Note: the PDK is modified. The flow below ran on IHP SG13G2 with a modified .lib file, in which the cells' delays, pin capacitances and power were randomly rescaled. The results are therefore not those of the original IHP SG13G2. The other PDK files (.lef, .gds, wire RC) are unchanged.

--- src/rtl/dbus_req_ctrl_pkg.sv ---
// Shared types for the data-bus request controller:
// bus size codes, controller FSM states and the held-request record.
package dbus_req_ctrl_pkg;

  typedef enum logic [1:0] {
    BYTE = 2'd0,
    HALF = 2'd1,
    WORD = 2'd2
  } size_e;

  typedef enum logic [1:0] {
    RUN   = 2'd0,
    DRAIN = 2'd1,
    GRANT = 2'd2
  } state_e;

  typedef struct packed {
    logic        valid;
    logic        wr;
    size_e       size;
    logic [31:0] addr;
    logic [31:0] wdata;
    logic        discard;
  } hr_t;

endpackage

--- src/rtl/dbus_req_ctrl_if.sv ---
// SRAM-like data bus: request side driven by the controller,
// handshakes and read data returned by the bus.
interface dbus_req_ctrl_if;

  logic        data_req;
  logic        data_wr;
  logic [1:0]  data_size;
  logic [31:0] data_addr;
  logic [31:0] data_wdata;
  logic        data_addr_ok;
  logic        data_data_ok;
  logic [31:0] data_rdata;

  modport master (
    output data_req, data_wr, data_size,
    output data_addr, data_wdata,
    input  data_addr_ok, data_data_ok,
    input  data_rdata
  );

  modport slave (
    input  data_req, data_wr, data_size,
    input  data_addr, data_wdata,
    output data_addr_ok, data_data_ok,
    output data_rdata
  );

endinterface

--- src/rtl/dbus_req_ctrl_outst_cnt.sv ---
// Saturating up/down counter with a load port used to snapshot
// the in-flight count when a flush squashes pending responses.
module dbus_outst_cnt #(
  parameter int MAX = 2,
  parameter int W   = 3
) (
  input  logic         clk,
  input  logic         rst,
  input  logic         inc,
  input  logic         dec,
  input  logic         load,
  input  logic [W-1:0] loadVal,
  output logic [W-1:0] cnt
);

  logic [W-1:0] cntNext;

  always_comb begin
    cntNext = cnt;
    if (load) begin
      cntNext = loadVal;
    end else if (inc && !dec) begin
      if (cnt != W'(MAX)) cntNext = cnt + W'(1);
    end else if (dec && !inc) begin
      if (cnt != '0) cntNext = cnt - W'(1);
    end
  end

  always_ff @(posedge clk or negedge rst) begin
    if (!rst) cnt <= '0;
    else      cnt <= cntNext;
  end

endmodule

--- src/rtl/dbus_req_ctrl.sv ---
// Data-bus request controller: holds one pipeline request on the bus,
// tracks in-flight responses, drops squashed ones, grants cache ops.
module dbus_req_ctrl
  import dbus_req_ctrl_pkg::*;
#(
  parameter int MAX_OUTST = 2,
  parameter int CNT_W     = 3
) (
  input  logic        clk,
  input  logic        rst,
  input  logic        pipe_req_i,
  input  logic        pipe_wr_i,
  input  logic [1:0]  pipe_size_i,
  input  logic [31:0] pipe_addr_i,
  input  logic [31:0] pipe_wdata_i,
  output logic        pipe_accept_o,
  output logic        pipe_data_ok_o,
  output logic [31:0] pipe_rdata_o,
  input  logic        flush_i,
  input  logic        cop_req_i,
  input  logic        cop_done_i,
  output logic        cop_grant_o,
  output logic        busy_o,
  dbus_req_ctrl_if.master bus
);

  state_e state, stateNext;
  hr_t    hr;

  logic [CNT_W-1:0] outst, disc, snap;
  logic [CNT_W:0]   inFlight;
  logic busAcc, retire, discDec;
  logic latch, drained;

  assign busAcc  = hr.valid && bus.data_addr_ok;
  assign retire  = bus.data_data_ok && (outst != '0);
  assign discDec = bus.data_data_ok && (disc != '0);
  assign snap    = outst + CNT_W'(busAcc) - CNT_W'(retire);

  assign inFlight = {1'b0, outst} + (CNT_W+1)'(hr.valid);

  assign latch = rst && (state == RUN) && pipe_req_i
              && !flush_i && !cop_req_i
              && (!hr.valid || bus.data_addr_ok)
              && (inFlight < (CNT_W+1)'(MAX_OUTST));

  // No new latches in DRAIN, so only the retiring response matters.
  assign drained = !hr.valid
                && ((outst == '0)
                 || (outst == CNT_W'(1) && bus.data_data_ok));

  dbus_outst_cnt #(.MAX(MAX_OUTST), .W(CNT_W)) uOutst (
    .clk     (clk),
    .rst     (rst),
    .inc     (busAcc),
    .dec     (bus.data_data_ok),
    .load    (1'b0),
    .loadVal ('0),
    .cnt     (outst)
  );

  dbus_outst_cnt #(.MAX(MAX_OUTST), .W(CNT_W)) uDisc (
    .clk     (clk),
    .rst     (rst),
    .inc     (busAcc && hr.discard),
    .dec     (discDec),
    .load    (flush_i),
    .loadVal (snap),
    .cnt     (disc)
  );

  // A request already on the bus cannot be withdrawn; mark it instead.
  always_ff @(posedge clk or negedge rst) begin
    if (!rst) begin
      hr <= '0;
    end else if (latch) begin
      hr.valid   <= 1'b1;
      hr.wr      <= pipe_wr_i;
      hr.size    <= size_e'(pipe_size_i);
      hr.addr    <= pipe_addr_i;
      hr.wdata   <= pipe_wdata_i;
      hr.discard <= 1'b0;
    end else if (busAcc) begin
      hr.valid   <= 1'b0;
      hr.discard <= 1'b0;
    end else if (flush_i && hr.valid) begin
      hr.discard <= 1'b1;
    end
  end

  always_ff @(posedge clk or negedge rst) begin
    if (!rst) state <= RUN;
    else      state <= stateNext;
  end

  always_comb begin
    stateNext = state;
    unique case (state)
      RUN:     if (cop_req_i)  stateNext = DRAIN;
      DRAIN:   if (drained)    stateNext = GRANT;
      GRANT:   if (cop_done_i) stateNext = RUN;
      default: stateNext = RUN;
    endcase
  end

  assign bus.data_req   = hr.valid;
  assign bus.data_wr    = hr.wr;
  assign bus.data_size  = hr.size;
  assign bus.data_addr  = hr.addr;
  assign bus.data_wdata = hr.wdata;

  assign pipe_accept_o  = latch;
  assign pipe_data_ok_o = rst && bus.data_data_ok
                       && (disc == '0) && !flush_i;
  assign pipe_rdata_o   = bus.data_rdata;
  assign cop_grant_o    = (state == GRANT);
  assign busy_o         = hr.valid || (outst != '0);

  dok_has_owner: assert property (
    @(posedge clk) disable iff (!rst)
    !(bus.data_data_ok && outst == '0));

endmodule

--- src/flat_wrapper.sv ---
// flat-port wrapper written by rule: the top's interface ports become plain ports
module dbus_req_ctrl_flat import dbus_req_ctrl_pkg::*;
#(
  parameter int MAX_OUTST = 2,
  parameter int CNT_W     = 3
)
  (clk, rst, pipe_req_i, pipe_wr_i, pipe_size_i, pipe_addr_i, pipe_wdata_i, pipe_accept_o, pipe_data_ok_o, pipe_rdata_o, flush_i, cop_req_i, cop_done_i, cop_grant_o, busy_o, bus_data_req, bus_data_wr, bus_data_size, bus_data_addr, bus_data_wdata, bus_data_addr_ok, bus_data_data_ok, bus_data_rdata);
  dbus_req_ctrl_if bus_i ();
  input  logic clk;
  input  logic rst;
  input  logic pipe_req_i;
  input  logic pipe_wr_i;
  input  logic [1:0] pipe_size_i;
  input  logic [31:0] pipe_addr_i;
  input  logic [31:0] pipe_wdata_i;
  output logic pipe_accept_o;
  output logic pipe_data_ok_o;
  output logic [31:0] pipe_rdata_o;
  input  logic flush_i;
  input  logic cop_req_i;
  input  logic cop_done_i;
  output logic cop_grant_o;
  output logic busy_o;
  output wire logic [$bits(bus_i.data_req)-1:0] bus_data_req;
  output wire logic [$bits(bus_i.data_wr)-1:0] bus_data_wr;
  output wire logic [$bits(bus_i.data_size)-1:0] bus_data_size;
  output wire logic [$bits(bus_i.data_addr)-1:0] bus_data_addr;
  output wire logic [$bits(bus_i.data_wdata)-1:0] bus_data_wdata;
  input wire logic [$bits(bus_i.data_addr_ok)-1:0] bus_data_addr_ok;
  input wire logic [$bits(bus_i.data_data_ok)-1:0] bus_data_data_ok;
  input wire logic [$bits(bus_i.data_rdata)-1:0] bus_data_rdata;
  assign bus_data_req = bus_i.data_req;
  assign bus_data_wr = bus_i.data_wr;
  assign bus_data_size = bus_i.data_size;
  assign bus_data_addr = bus_i.data_addr;
  assign bus_data_wdata = bus_i.data_wdata;
  assign bus_i.data_addr_ok = bus_data_addr_ok;
  assign bus_i.data_data_ok = bus_data_data_ok;
  assign bus_i.data_rdata = bus_data_rdata;
  dbus_req_ctrl #(.MAX_OUTST(MAX_OUTST), .CNT_W(CNT_W)) u_core (.clk(clk), .rst(rst), .pipe_req_i(pipe_req_i), .pipe_wr_i(pipe_wr_i), .pipe_size_i(pipe_size_i), .pipe_addr_i(pipe_addr_i), .pipe_wdata_i(pipe_wdata_i), .pipe_accept_o(pipe_accept_o), .pipe_data_ok_o(pipe_data_ok_o), .pipe_rdata_o(pipe_rdata_o), .flush_i(flush_i), .cop_req_i(cop_req_i), .cop_done_i(cop_done_i), .cop_grant_o(cop_grant_o), .busy_o(busy_o), .bus(bus_i));
endmodule
--- config.mk ---
export PLATFORM = ihp-sg13g2
export DESIGN_NAME = dbus_req_ctrl_flat
export DESIGN_NICKNAME = d
export VERILOG_FILES = /design/src/rtl/dbus_req_ctrl_pkg.sv /design/src/rtl/dbus_req_ctrl_if.sv /design/src/rtl/dbus_req_ctrl_outst_cnt.sv /design/src/rtl/dbus_req_ctrl.sv /design/src/flat_wrapper.sv
export SDC_FILE = /design/constraint.sdc
export NUM_CORES = 1
export LEC_CHECK = 0
export BUFFER_PORTS_ARGS = -buffer_cell sg13g2_buf_2
export CAP_MARGIN = 10
export CORE_MARGIN = 20
export CORE_UTILIZATION = 45
export CTS_CLUSTER_DIAMETER = 30
export DETAILED_ROUTE_END_ITERATION = 8
export LIB_FILES = /design/modified/sg13g2_stdcell_typ_1p20V_25C.lib
export PLACE_DENSITY = 0.86
export SLEW_MARGIN = 20
export SYNTH_ARGS = -nofsm -noshare
export SYNTH_HDL_FRONTEND = slang
export SYNTH_SLANG_ARGS = --single-unit
--- constraint.sdc ---
create_clock -name clk -period 3.55 [get_ports clk]
set_clock_uncertainty 0.05 [all_clocks]
set_input_delay 0.71 -clock clk [delete_from_list [all_inputs] [get_ports clk]]
set_output_delay 0.71 -clock clk [all_outputs]
set_load 0.05 [all_outputs]
--- ihp-sg13g2_excerpts/config.mk ---
# Some lines of ihp-sg13g2/config.mk
# A value set with ?= is a default, which the design's own settings replace.
export DONT_USE_CELLS += \
sg13g2_lgcp_1 \
sg13g2_sighold \
sg13g2_slgcp_1 \
sg13g2_dfrbp_2
export IO_PLACER_V ?= Metal2
export IO_PLACER_H ?= Metal3
export CORE_MARGIN ?= 17.5
export PLACE_DENSITY ?= 0.65
export MIN_ROUTING_LAYER    ?= Metal2
export MAX_ROUTING_LAYER    ?= Metal5
--- ihp-sg13g2_excerpts/tech.lef ---
# Some lines of ihp-sg13g2/lef/sg13g2_tech.lef
LAYER Metal1
  TYPE ROUTING ;
  DIRECTION HORIZONTAL ;
  PITCH 0.42 ;
  WIDTH 0.16 ;
END Metal1
LAYER Metal2
  TYPE ROUTING ;
  DIRECTION VERTICAL ;
  PITCH 0.48 ;
  WIDTH 0.20 ;
END Metal2
LAYER Metal3
  TYPE ROUTING ;
  DIRECTION HORIZONTAL ;
  PITCH 0.42 ;
  WIDTH 0.20 ;
END Metal3
LAYER Metal4
  TYPE ROUTING ;
  DIRECTION VERTICAL ;
  PITCH 0.48 ;
  WIDTH 0.20 ;
END Metal4
LAYER Metal5
  TYPE ROUTING ;
  DIRECTION HORIZONTAL ;
  PITCH 0.42 ;
  WIDTH 0.20 ;
END Metal5
# Some lines of ihp-sg13g2/lef/sg13g2_stdcell.lef
SITE CoreSite
  CLASS CORE ;
  SIZE 0.48 BY 3.78 ;
END CoreSite
--- ihp-sg13g2_excerpts/setRC.tcl ---
# Some lines of ihp-sg13g2/setRC.tcl
# kohm/um and pF/um, for estimates until the routed wires are extracted.
set_layer_rc -layer Metal2 -resistance 2.53519E-03 -capacitance 1.69121E-04
set_layer_rc -layer Metal3 -resistance 1.54329E-03 -capacitance 1.82832E-04
set_layer_rc -layer Metal4 -resistance 6.31424E-04 -capacitance 1.66454E-04
set_layer_rc -layer Metal5 -resistance 6.84051E-04 -capacitance 8.57431E-05
set_wire_rc -signal -resistance 2.07259E-03 -capacitance 1.73072E-04
set_wire_rc -clock -resistance 2.48603E-03 -capacitance 1.44812E-04
--- ihp-sg13g2_excerpts/modified/cells.lib ---
/* modified .lib (not the original values) */
/* An excerpt, not the whole library; the values are the modified ones that the flow read. Cells:
   for some kinds of gate, the type with the most instances after synthesis. Some cells of the worst
   setup path after layout are included. Some of that path's arcs have their delay table, with only
   the index points near the path's slews and loads. Further tables are examples, with their first
   few index points only. Everything else is left out. */
/* /design/modified/sg13g2_stdcell_typ_1p20V_25C.lib (modified) */
library (sg13g2_stdcell_typ_1p20V_25C) {
  delay_model : table_lookup;
  capacitive_load_unit (1,pf);
  leakage_power_unit : "1pW";
  time_unit : "1ns";
  voltage_unit : "1V";
  input_threshold_pct_fall : 50;
  input_threshold_pct_rise : 50;
  nom_voltage : 1.2;
  output_threshold_pct_fall : 50;
  output_threshold_pct_rise : 50;
  slew_lower_threshold_pct_fall : 20;
  slew_lower_threshold_pct_rise : 20;
  slew_upper_threshold_pct_fall : 80;
  slew_upper_threshold_pct_rise : 80;
  power_lut_template (POWER_7x7ds1) {
    variable_1 : input_transition_time;
    variable_2 : total_output_net_capacitance;
  }
  lu_table_template (TIMING_DELAY_7x7ds1) {
    variable_1 : input_net_transition;
    variable_2 : total_output_net_capacitance;
  }
  power_lut_template (passive_POWER_7x1ds1) {
    variable_1 : input_transition_time;
  }
  cell (sg13g2_a221oi_1) {
    area : 14.5152;
    cell_leakage_power : 85.2422;
    pin (Y) {
      direction : "output";
      function : "!((A1*A2)+(B1*B2)+C1)";
      timing () {
        related_pin : "A1";
        timing_sense : negative_unate;
        timing_type : combinational;
        cell_rise (TIMING_DELAY_7x7ds1) {
          index_1 ("0.0186, 0.0966");
          index_2 ("0.001, 0.0234, 0.039");
          values ( \
            "0.170864, 0.49176, 0.711874", \
            "0.216219, 0.54048, 0.761141" \
          );
        }
      }
    }
    pin (A1) {
      direction : "input";
      capacitance : 0.00275889;
      rise_capacitance : 0.00273536;
      fall_capacitance : 0.00278242;
    }
    pin (A2) {
      direction : "input";
      capacitance : 0.0027923;
      rise_capacitance : 0.00283721;
      fall_capacitance : 0.0027474;
    }
    pin (B1) {
      direction : "input";
      capacitance : 0.00271981;
      rise_capacitance : 0.00271208;
      fall_capacitance : 0.00272755;
    }
    pin (B2) {
      direction : "input";
      capacitance : 0.00280915;
      rise_capacitance : 0.00286928;
      fall_capacitance : 0.00274902;
    }
    pin (C1) {
      direction : "input";
      capacitance : 0.00265599;
      rise_capacitance : 0.00272803;
      fall_capacitance : 0.00258394;
    }
  }
  cell (sg13g2_and2_1) {
    area : 9.072;
    cell_leakage_power : 111.464;
    pin (X) {
      direction : "output";
      function : "(A*B)";
    }
    pin (A) {
      direction : "input";
      capacitance : 0.00205947;
      rise_capacitance : 0.00206094;
      fall_capacitance : 0.002058;
    }
    pin (B) {
      direction : "input";
      capacitance : 0.00205426;
      rise_capacitance : 0.0020975;
      fall_capacitance : 0.00201102;
    }
  }
  cell (sg13g2_and4_1) {
    area : 14.5152;
    pin (X) {
      direction : "output";
      function : "(A*B*C*D)";
      timing () {
        related_pin : "C";
        timing_sense : positive_unate;
        timing_type : combinational;
        cell_rise (TIMING_DELAY_7x7ds1) {
          index_1 ("0.0186, 0.0966");
          index_2 ("0.001, 0.0234, 0.039");
          values ( \
            "0.128893, 0.207947, 0.250811", \
            "0.155786, 0.235115, 0.278282" \
          );
        }
      }
    }
    pin (A) {
      direction : "input";
      capacitance : 0.00191951;
      rise_capacitance : 0.00190868;
      fall_capacitance : 0.00193034;
    }
    pin (B) {
      direction : "input";
      capacitance : 0.00202159;
      rise_capacitance : 0.00204951;
      fall_capacitance : 0.00199366;
    }
    pin (C) {
      direction : "input";
      capacitance : 0.00201786;
      rise_capacitance : 0.00205333;
      fall_capacitance : 0.0019824;
    }
    pin (D) {
      direction : "input";
      capacitance : 0.00202431;
      rise_capacitance : 0.00206742;
      fall_capacitance : 0.0019812;
    }
  }
  cell (sg13g2_buf_1) {
    area : 7.2576;
    cell_leakage_power : 56.2617;
    pin (X) {
      direction : "output";
      function : "A";
      internal_power () {
        related_pin : "A";
        rise_power (POWER_7x7ds1) {
          index_1 ("0.0186, 0.0966");
          index_2 ("0.001, 0.0234");
          values ( \
            "0.00617157, 0.00661437", \
            "0.00587849, 0.00624144" \
          );
        }
      }
    }
    pin (A) {
      direction : "input";
      capacitance : 0.00187861;
      rise_capacitance : 0.00190297;
      fall_capacitance : 0.00185426;
    }
  }
  cell (sg13g2_buf_2) {
    area : 9.072;
    pin (X) {
      direction : "output";
      function : "A";
      timing () {
        related_pin : "A";
        timing_sense : positive_unate;
        timing_type : combinational;
        cell_rise (TIMING_DELAY_7x7ds1) {
          index_1 ("0.0186, 0.0966, 0.174");
          index_2 ("0.001, 0.0468, 0.078, 0.1296");
          values ( \
            "0.056629, 0.127464, 0.171667, 0.244337", \
            "0.0944435, 0.16637, 0.210524, 0.283144", \
            "0.11891, 0.192333, 0.236555, 0.309265" \
          );
        }
      }
    }
    pin (A) {
      direction : "input";
      capacitance : 0.00217399;
      rise_capacitance : 0.00221029;
      fall_capacitance : 0.00213768;
    }
  }
  cell (sg13g2_dfrbpq_1) {
    area : 48.9888;
    cell_leakage_power : 255.258;
    pin (Q) {
      direction : "output";
      function : "IQ";
      timing () {
        related_pin : "CLK";
        timing_sense : non_unate;
        timing_type : rising_edge;
        cell_rise (TIMING_DELAY_7x7ds1) {
          index_1 ("0.0186, 0.0966");
          index_2 ("0.001, 0.0234");
          values ( \
            "0.142244, 0.201616", \
            "0.176434, 0.236329" \
          );
        }
      }
    }
    pin (CLK) {
      direction : "input";
      capacitance : 0.00307434;
      rise_capacitance : 0.00329598;
      fall_capacitance : 0.00281577;
      internal_power () {
        rise_power (passive_POWER_7x1ds1) {
          index_1 ("0.0186, 0.0966, 0.174");
          values ( \
            "0.00740136, 0.00714254, 0.00716022" \
          );
        }
      }
    }
    pin (D) {
      direction : "input";
      capacitance : 0.00157578;
      rise_capacitance : 0.00156458;
      fall_capacitance : 0.00158699;
    }
    pin (RESET_B) {
      direction : "input";
      capacitance : 0.00564619;
      rise_capacitance : 0.00565721;
      fall_capacitance : 0.005637;
    }
    ff (IQ,IQN) {
      clear : "RESET_B'";
      clocked_on : "CLK";
      next_state : "D";
    }
  }
  cell (sg13g2_inv_1) {
    area : 5.4432;
    cell_leakage_power : 38.432;
    pin (Y) {
      direction : "output";
      function : "!(A)";
      timing () {
        related_pin : "A";
        timing_sense : negative_unate;
        timing_type : combinational;
        cell_rise (TIMING_DELAY_7x7ds1) {
          index_1 ("0.0186, 0.0966, 0.174");
          index_2 ("0.001, 0.0234");
          values ( \
            "0.0240607, 0.0993294", \
            "0.0466051, 0.149033", \
            "0.0578674, 0.188405" \
          );
        }
      }
    }
    pin (A) {
      direction : "input";
      capacitance : 0.00263805;
      rise_capacitance : 0.00268566;
      fall_capacitance : 0.00259045;
    }
  }
  cell (sg13g2_mux2_1) {
    area : 18.144;
    cell_leakage_power : 258.656;
    pin (X) {
      direction : "output";
      function : "(!S*A0)+(S*A1)";
      timing () {
        related_pin : "A0";
        timing_sense : positive_unate;
        timing_type : combinational;
        cell_rise (TIMING_DELAY_7x7ds1) {
          index_1 ("0.0186, 0.0966, 0.174");
          index_2 ("0.001, 0.0234");
          values ( \
            "0.0917597, 0.173782", \
            "0.133007, 0.215416", \
            "0.161076, 0.244522" \
          );
        }
      }
      internal_power () {
        related_pin : "S";
        rise_power (POWER_7x7ds1) {
          index_1 ("0.0186, 0.0966");
          index_2 ("0.001, 0.0234, 0.039");
          values ( \
            "0.00599067, 0.00624186, 0.00626001", \
            "0.00593038, 0.00616884, 0.00620739" \
          );
        }
      }
    }
    pin (A0) {
      direction : "input";
      capacitance : 0.00261372;
      rise_capacitance : 0.00265363;
      fall_capacitance : 0.0025738;
    }
    pin (A1) {
      direction : "input";
      capacitance : 0.00271153;
      rise_capacitance : 0.00275129;
      fall_capacitance : 0.00267178;
    }
    pin (S) {
      direction : "input";
      capacitance : 0.00474729;
      rise_capacitance : 0.00479079;
      fall_capacitance : 0.00470379;
    }
  }
  cell (sg13g2_nand2b_1) {
    area : 9.072;
    cell_leakage_power : 104.181;
    pin (Y) {
      direction : "output";
      function : "!(!A_N*B)";
      timing () {
        related_pin : "B";
        timing_sense : negative_unate;
        timing_type : combinational;
        cell_fall (TIMING_DELAY_7x7ds1) {
          index_1 ("0.0186, 0.0966, 0.174");
          index_2 ("0.001, 0.0234, 0.039");
          values ( \
            "0.0537547, 0.188159, 0.278976", \
            "0.0868601, 0.238512, 0.330643", \
            "0.107105, 0.28234, 0.379062" \
          );
        }
      }
    }
    pin (A_N) {
      direction : "input";
      capacitance : 0.00179374;
      rise_capacitance : 0.00181768;
      fall_capacitance : 0.00176981;
    }
    pin (B) {
      direction : "input";
      capacitance : 0.0024203;
      rise_capacitance : 0.00251497;
      fall_capacitance : 0.00232563;
    }
  }
  cell (sg13g2_nor2_1) {
    area : 7.2576;
    cell_leakage_power : 58.8757;
    pin (Y) {
      direction : "output";
      function : "!(A+B)";
    }
    pin (A) {
      direction : "input";
      capacitance : 0.00240214;
      rise_capacitance : 0.00237962;
      fall_capacitance : 0.00242465;
    }
    pin (B) {
      direction : "input";
      capacitance : 0.00230606;
      rise_capacitance : 0.00236429;
      fall_capacitance : 0.00224782;
    }
  }
  cell (sg13g2_nor2b_1) {
    area : 9.072;
    pin (Y) {
      direction : "output";
      function : "!(A+!B_N)";
      timing () {
        related_pin : "A";
        timing_sense : negative_unate;
        timing_type : combinational;
        cell_rise (TIMING_DELAY_7x7ds1) {
          index_1 ("0.0186, 0.0966, 0.174, 0.3294");
          index_2 ("0.001, 0.0234, 0.039");
          values ( \
            "0.0455654, 0.216834, 0.33315", \
            "0.0751478, 0.262334, 0.378799", \
            "0.091095, 0.305475, 0.423777", \
            "0.112846, 0.380537, 0.510884" \
          );
        }
      }
    }
    pin (A) {
      direction : "input";
      capacitance : 0.00230955;
      rise_capacitance : 0.00236793;
      fall_capacitance : 0.00225117;
    }
    pin (B_N) {
      direction : "input";
      capacitance : 0.00179008;
      rise_capacitance : 0.00181394;
      fall_capacitance : 0.00176623;
    }
  }
  cell (sg13g2_o21ai_1) {
    area : 9.072;
    cell_leakage_power : 86.1152;
    pin (Y) {
      direction : "output";
      function : "!((A1+A2)*B1)";
      timing () {
        related_pin : "A1";
        timing_sense : negative_unate;
        timing_type : combinational;
        cell_rise (TIMING_DELAY_7x7ds1) {
          index_1 ("0.0186, 0.0966, 0.174");
          index_2 ("0.001, 0.0234, 0.039");
          values ( \
            "0.104273, 0.348858, 0.516335", \
            "0.148743, 0.39941, 0.567328", \
            "0.177659, 0.442673, 0.611206" \
          );
        }
      }
    }
    pin (A1) {
      direction : "input";
      capacitance : 0.00276467;
      rise_capacitance : 0.00284063;
      fall_capacitance : 0.00268871;
    }
    pin (A2) {
      direction : "input";
      capacitance : 0.00273929;
      rise_capacitance : 0.00289258;
      fall_capacitance : 0.002586;
    }
    pin (B1) {
      direction : "input";
      capacitance : 0.0026319;
      rise_capacitance : 0.00270569;
      fall_capacitance : 0.0025581;
    }
  }
  cell (sg13g2_or3_1) {
    area : 12.7008;
    cell_leakage_power : 63.4;
    pin (X) {
      direction : "output";
      function : "(A+B+C)";
      timing () {
        related_pin : "A";
        timing_sense : positive_unate;
        timing_type : combinational;
        cell_rise (TIMING_DELAY_7x7ds1) {
          index_1 ("0.0186, 0.0966, 0.174");
          index_2 ("0.001, 0.0234, 0.039");
          values ( \
            "0.0787588, 0.16128, 0.214607", \
            "0.128639, 0.211642, 0.264919", \
            "0.162552, 0.246887, 0.300118" \
          );
        }
      }
    }
    pin (A) {
      direction : "input";
      capacitance : 0.00249046;
      rise_capacitance : 0.00250062;
      fall_capacitance : 0.00248031;
    }
    pin (B) {
      direction : "input";
      capacitance : 0.00242652;
      rise_capacitance : 0.0024618;
      fall_capacitance : 0.00239124;
    }
    pin (C) {
      direction : "input";
      capacitance : 0.00230696;
      rise_capacitance : 0.00239941;
      fall_capacitance : 0.00221451;
    }
  }
  cell (sg13g2_xnor2_1) {
    area : 14.5152;
    cell_leakage_power : 105.174;
    pin (Y) {
      direction : "output";
      function : "!(A^B)";
      timing () {
        related_pin : "A";
        timing_sense : non_unate;
        timing_type : combinational;
        cell_rise (TIMING_DELAY_7x7ds1) {
          index_1 ("0.0186, 0.0966, 0.174");
          index_2 ("0.001, 0.0234");
          values ( \
            "0.055484, 0.190143", \
            "0.0835766, 0.222955", \
            "0.101028, 0.251294" \
          );
        }
      }
    }
    pin (A) {
      direction : "input";
      capacitance : 0.00444121;
      rise_capacitance : 0.00446743;
      fall_capacitance : 0.00441499;
    }
    pin (B) {
      direction : "input";
      capacitance : 0.00401976;
      rise_capacitance : 0.00403659;
      fall_capacitance : 0.00400294;
    }
  }
}
The following results are with the modified .lib, not the original.
### Cells and area after synthesis, for the excerpt's cell types

Cells by type
* buf_1: count 99, area of all instances 718.5 µm²
* dfrbpq_1: count 77, area of all instances 3772.1 µm²
* mux2_1: count 69, area of all instances 1251.9 µm²
* nor2_1: count 11, area of all instances 79.8 µm²
* o21ai_1: count 8, area of all instances 72.6 µm²
* nor2b_1: count 7, area of all instances 63.5 µm²
* nand2b_1: count 6, area of all instances 54.4 µm²
* inv_1: count 5, area of all instances 27.2 µm²
* a221oi_1: count 4, area of all instances 58.1 µm²
* xnor2_1: count 4, area of all instances 58.1 µm²
* and2_1: count 4, area of all instances 36.3 µm²
* and4_1: count 1, area of all instances 14.5 µm²
* or3_1: count 1, area of all instances 12.7 µm²
* buf_2: count 1, area of all instances 9.1 µm²
* types not in the excerpt (12): count 38, area of all instances 547.9 µm²
* all cells: count 335, area of all instances 6776.7 µm²

### Cell delays on the worst setup path of the routed design

Extracted parasitics: loads include the wires, and delays are computed at the effective capacitance, not at the whole load.

* path type: input port to output port
* arrival at the input port: 0.7100 ns

Arcs
* buf_2: timing arc A->X, transitions rise->rise, wire delay to the input 0.0000 ns, input slew 0.0001 ns, load 0.0381 pF, cell delay 0.1040 ns
* nand2b_1: timing arc B->Y, transitions rise->fall, wire delay to the input 0.0014 ns, input slew 0.0871 ns, load 0.0126 pF, cell delay 0.1602 ns
* nor2b_1: timing arc A->Y, transitions fall->rise, wire delay to the input 0.0001 ns, input slew 0.1260 ns, load 0.0034 pF, cell delay 0.1023 ns
* and4_1: timing arc C->X, transitions rise->rise, wire delay to the input 0.0000 ns, input slew 0.0841 ns, load 0.0105 pF, cell delay 0.1851 ns
* buf_2: timing arc A->X, transitions rise->rise, wire delay to the input 0.0001 ns, input slew 0.0634 ns, load 0.0554 pF, cell delay 0.1612 ns

* data arrival time: 1.4258 ns
* required time: 2.7900 ns
* path slack: 1.3642 ns

The following results are with the modified .lib, not the original.
==> reports/results.txt <==
CP Class: in -> out
Register area share after synthesis: 0.557
Hold Path Class: reg -> reg
Metal2 Resource Use GR: 0.172
Clk Latency, worst-skew pair: 310 ps
Die X: 163 um
Final hold viol count: 0
Power Dens Cells: 406 mW/mm^2
Sw frac: 0.383
Fill cell count: 741
Initial core utilization: 0.472
Post-route insts no fill: 417
Required @ worst endpoint: 2790 ps
Mapped Nets: 442
Mapped Avg Cell Area: 20.2 um^2
Grt ovf: 0
Fraction of layout cells with a size suffix above 1: 0.400
Hold Buf Count CTS: 0
TritonCTS clock tree: built
Initial antenna violation count: 0
Nets: 523
Util after Layout: 0.539
Total track usage: 0.0669
Max cap viols: 0
Pleak: 364 nW
Reg area: 0.00377 mm^2
Drt total wl: 13,100 um
Worst Tran Pin Value: 371 ps
Vias: 2,410
Tap cells: 0
Metal4 usage: 0.00104
Post-DP HPWL: 10,800 um
Vias/cell: 5.78
Metal3 Resource Use GR: 0.103
Initial DRC Count: 140
Drt drc: 0
CTS root buffer: buf_4
Number of CTS-inserted buffers: 17
Num rows: 31
Worst Hold Launch: u_core.state[1]
Peak fanout along the critical path: 7
I/O Pins: 211
Post-CTS setup buffers: 0
P_sw: 1.20 mW
TritonRoute pass-1 iters: 4
Place WS: 1180 ps
Gpl congestion: 0.561
Wirelength per Cell: 31.4 um
TNS Setup: 0 ps
Post-Syn Area: 0.00678 mm^2
Resized Gates After CTS: 0
Multi-input logic area: 0.00198 mm^2
Hold slack: 240 ps
Placed instance area: 0.00730 mm^2
Maximum level of the CTS H-tree: 4
Final Max Tran Viols: 0
Mapped Cells: 335
Status: finished with violations
Failing checks: fanout limit
Largest net degree at the start of global routing: 17
Register share of total power: 0.409
Hold depth: 1
Yosys warnings: 1
Total Power: 3.14 mW
Core ar.: 0.0143 mm^2
Tmin final: 2190 ps
Commonest non-fill, non-tap cell in the layout: buf_2
Peak supply drop: 4.80 mV
Vias in the first global route: 2,668
Detail Route Antenna Nets: 0
Register bit total from synthesis: 77
Die area: 0.0265 mm^2
Slew headroom: 0.852
CP Data Arrival Time: 1430 ps
Port-buffer cells: 146
Layout area overhead: 14.1%
Int Power: 1.94 mW
Period utilisation layout: 0.616
Clock group share of total power: 0.199
Unrepaired setup endpoints after global routing: false
Highest Clock Rate: 457 MHz
Setup ws final: 1360 ps
Die Ht: 163 um
RR Startpoint: u_core.uOutst.cnt[0]
# placed instances: 397
Worst-path clk slew: 30 ps
Most frequent cells in the layout: buf_2 (146), dfrbpq_1 (77), mux2_1 (69)
Reg2Reg Depth: 5
Clk sinks: 77
Post-route cell area: 0.00773 mm^2
Layer carrying the most global-route usage: Metal2
N_diodes: 0
Hold path endpoint: u_core.state[0]
Count of final setup violators: 0
Pins over their fanout limit: 1
First-pass GRT wire length: 19,400 um
Unique cell type count in the Yosys netlist: 26
Reg2reg end: u_core.bus.data_wdata[3]
Worst-case clock buffer depth: 2
Logic pwr share: 0.393
Startpoint Class: input pin
R2R Setup Slk: 1930 ps
Crit. End Element: output pin
## cell type report
type,count,area share
flip-flops and latches,77,0.488
repair buffers,172,0.196
clock buffers,20,0.0563
multi-input cells,143,0.257
inverters,5,0.00352
## power groups by stage
stage                     clock network, mW  logic [mW]  registers, mW
final                                 0.623        1.23           1.28
after global routing                  0.671        1.30           1.32
after CTS                             0.635        1.25           1.29
after detailed placement                  0        1.25           1.29
after global placement                    0        1.23           1.28
after floorplan                           0        1.04           1.25
## critical path, cell delays in order
cell	delay [ps]
buf_2	100
nand2b_1	160
nor2b_1	100
and4_1	190
buf_2	160
## layer usage
layer / wire [um] / share of wire
Metal4: 135 / 0.010
Metal2: 7210 / 0.55
Metal5: 0 / 0
Metal3: 5760 / 0.44
## how the worst max path moves through the flow
stage,from,end,slack (ps),depth (start not counted)
after floorplan,flush_i,pipe_data_ok_o,1270,2
after global placement,rst,u_core.bus.data_addr[29],1320,7
after detailed placement,rst,u_core.bus.data_wdata[3],1180,7
after CTS,rst,pipe_accept_o,1360,5
after global routing,rst,pipe_accept_o,1320,5
final,rst,pipe_accept_o,1360,5
## synth_stat cells (all sizes together)
cell type | n | area share
nand2 | 3 | 0.0032
nand3 | 2 | 0.0027
nor3 | 10 | 0.014
mux2 | 69 | 0.18
a21o | 4 | 0.0075
and3 | 2 | 0.0037
inv | 5 | 0.0040
nor2 | 11 | 0.012
a221oi | 4 | 0.0086
and4 | 1 | 0.0021
xnor2 | 4 | 0.0086
and2 | 4 | 0.0054
nand4 | 1 | 0.0016
a21oi | 4 | 0.0054
buf | 110 | 0.15
o21ai | 8 | 0.011
dfrbpq | 77 | 0.56
a22oi | 2 | 0.0032
or3 | 1 | 0.0019
nand2b | 6 | 0.0080
nor2b | 7 | 0.0094
## flip-flops by register name (all words and copies together) (netlist names)
register	count
u_core.state	2
u_core.bus.data_addr	32
u_core.bus.data_wr	1
u_core.hr	1
u_core.bus.data_wdata	32
u_core.bus.data_size	2
u_core.bus.data_req	1
u_core.uDisc.cnt	3
u_core.uOutst.cnt	3
## logic make-up (layout without fill, tap and decap cells)
group	count (synthesis)	count (layout)	share of synthesized area
buffers and inverters	115	197	0.150
flip-flops	77	77	0.557
multiplexers	69	69	0.185
AND/OR/NAND/NOR	48	48	0.0643
AO/OA/AOI/OAI	22	22	0.0353
XOR/XNOR	4	4	0.00857
Power figures use the tool's default switching activity.
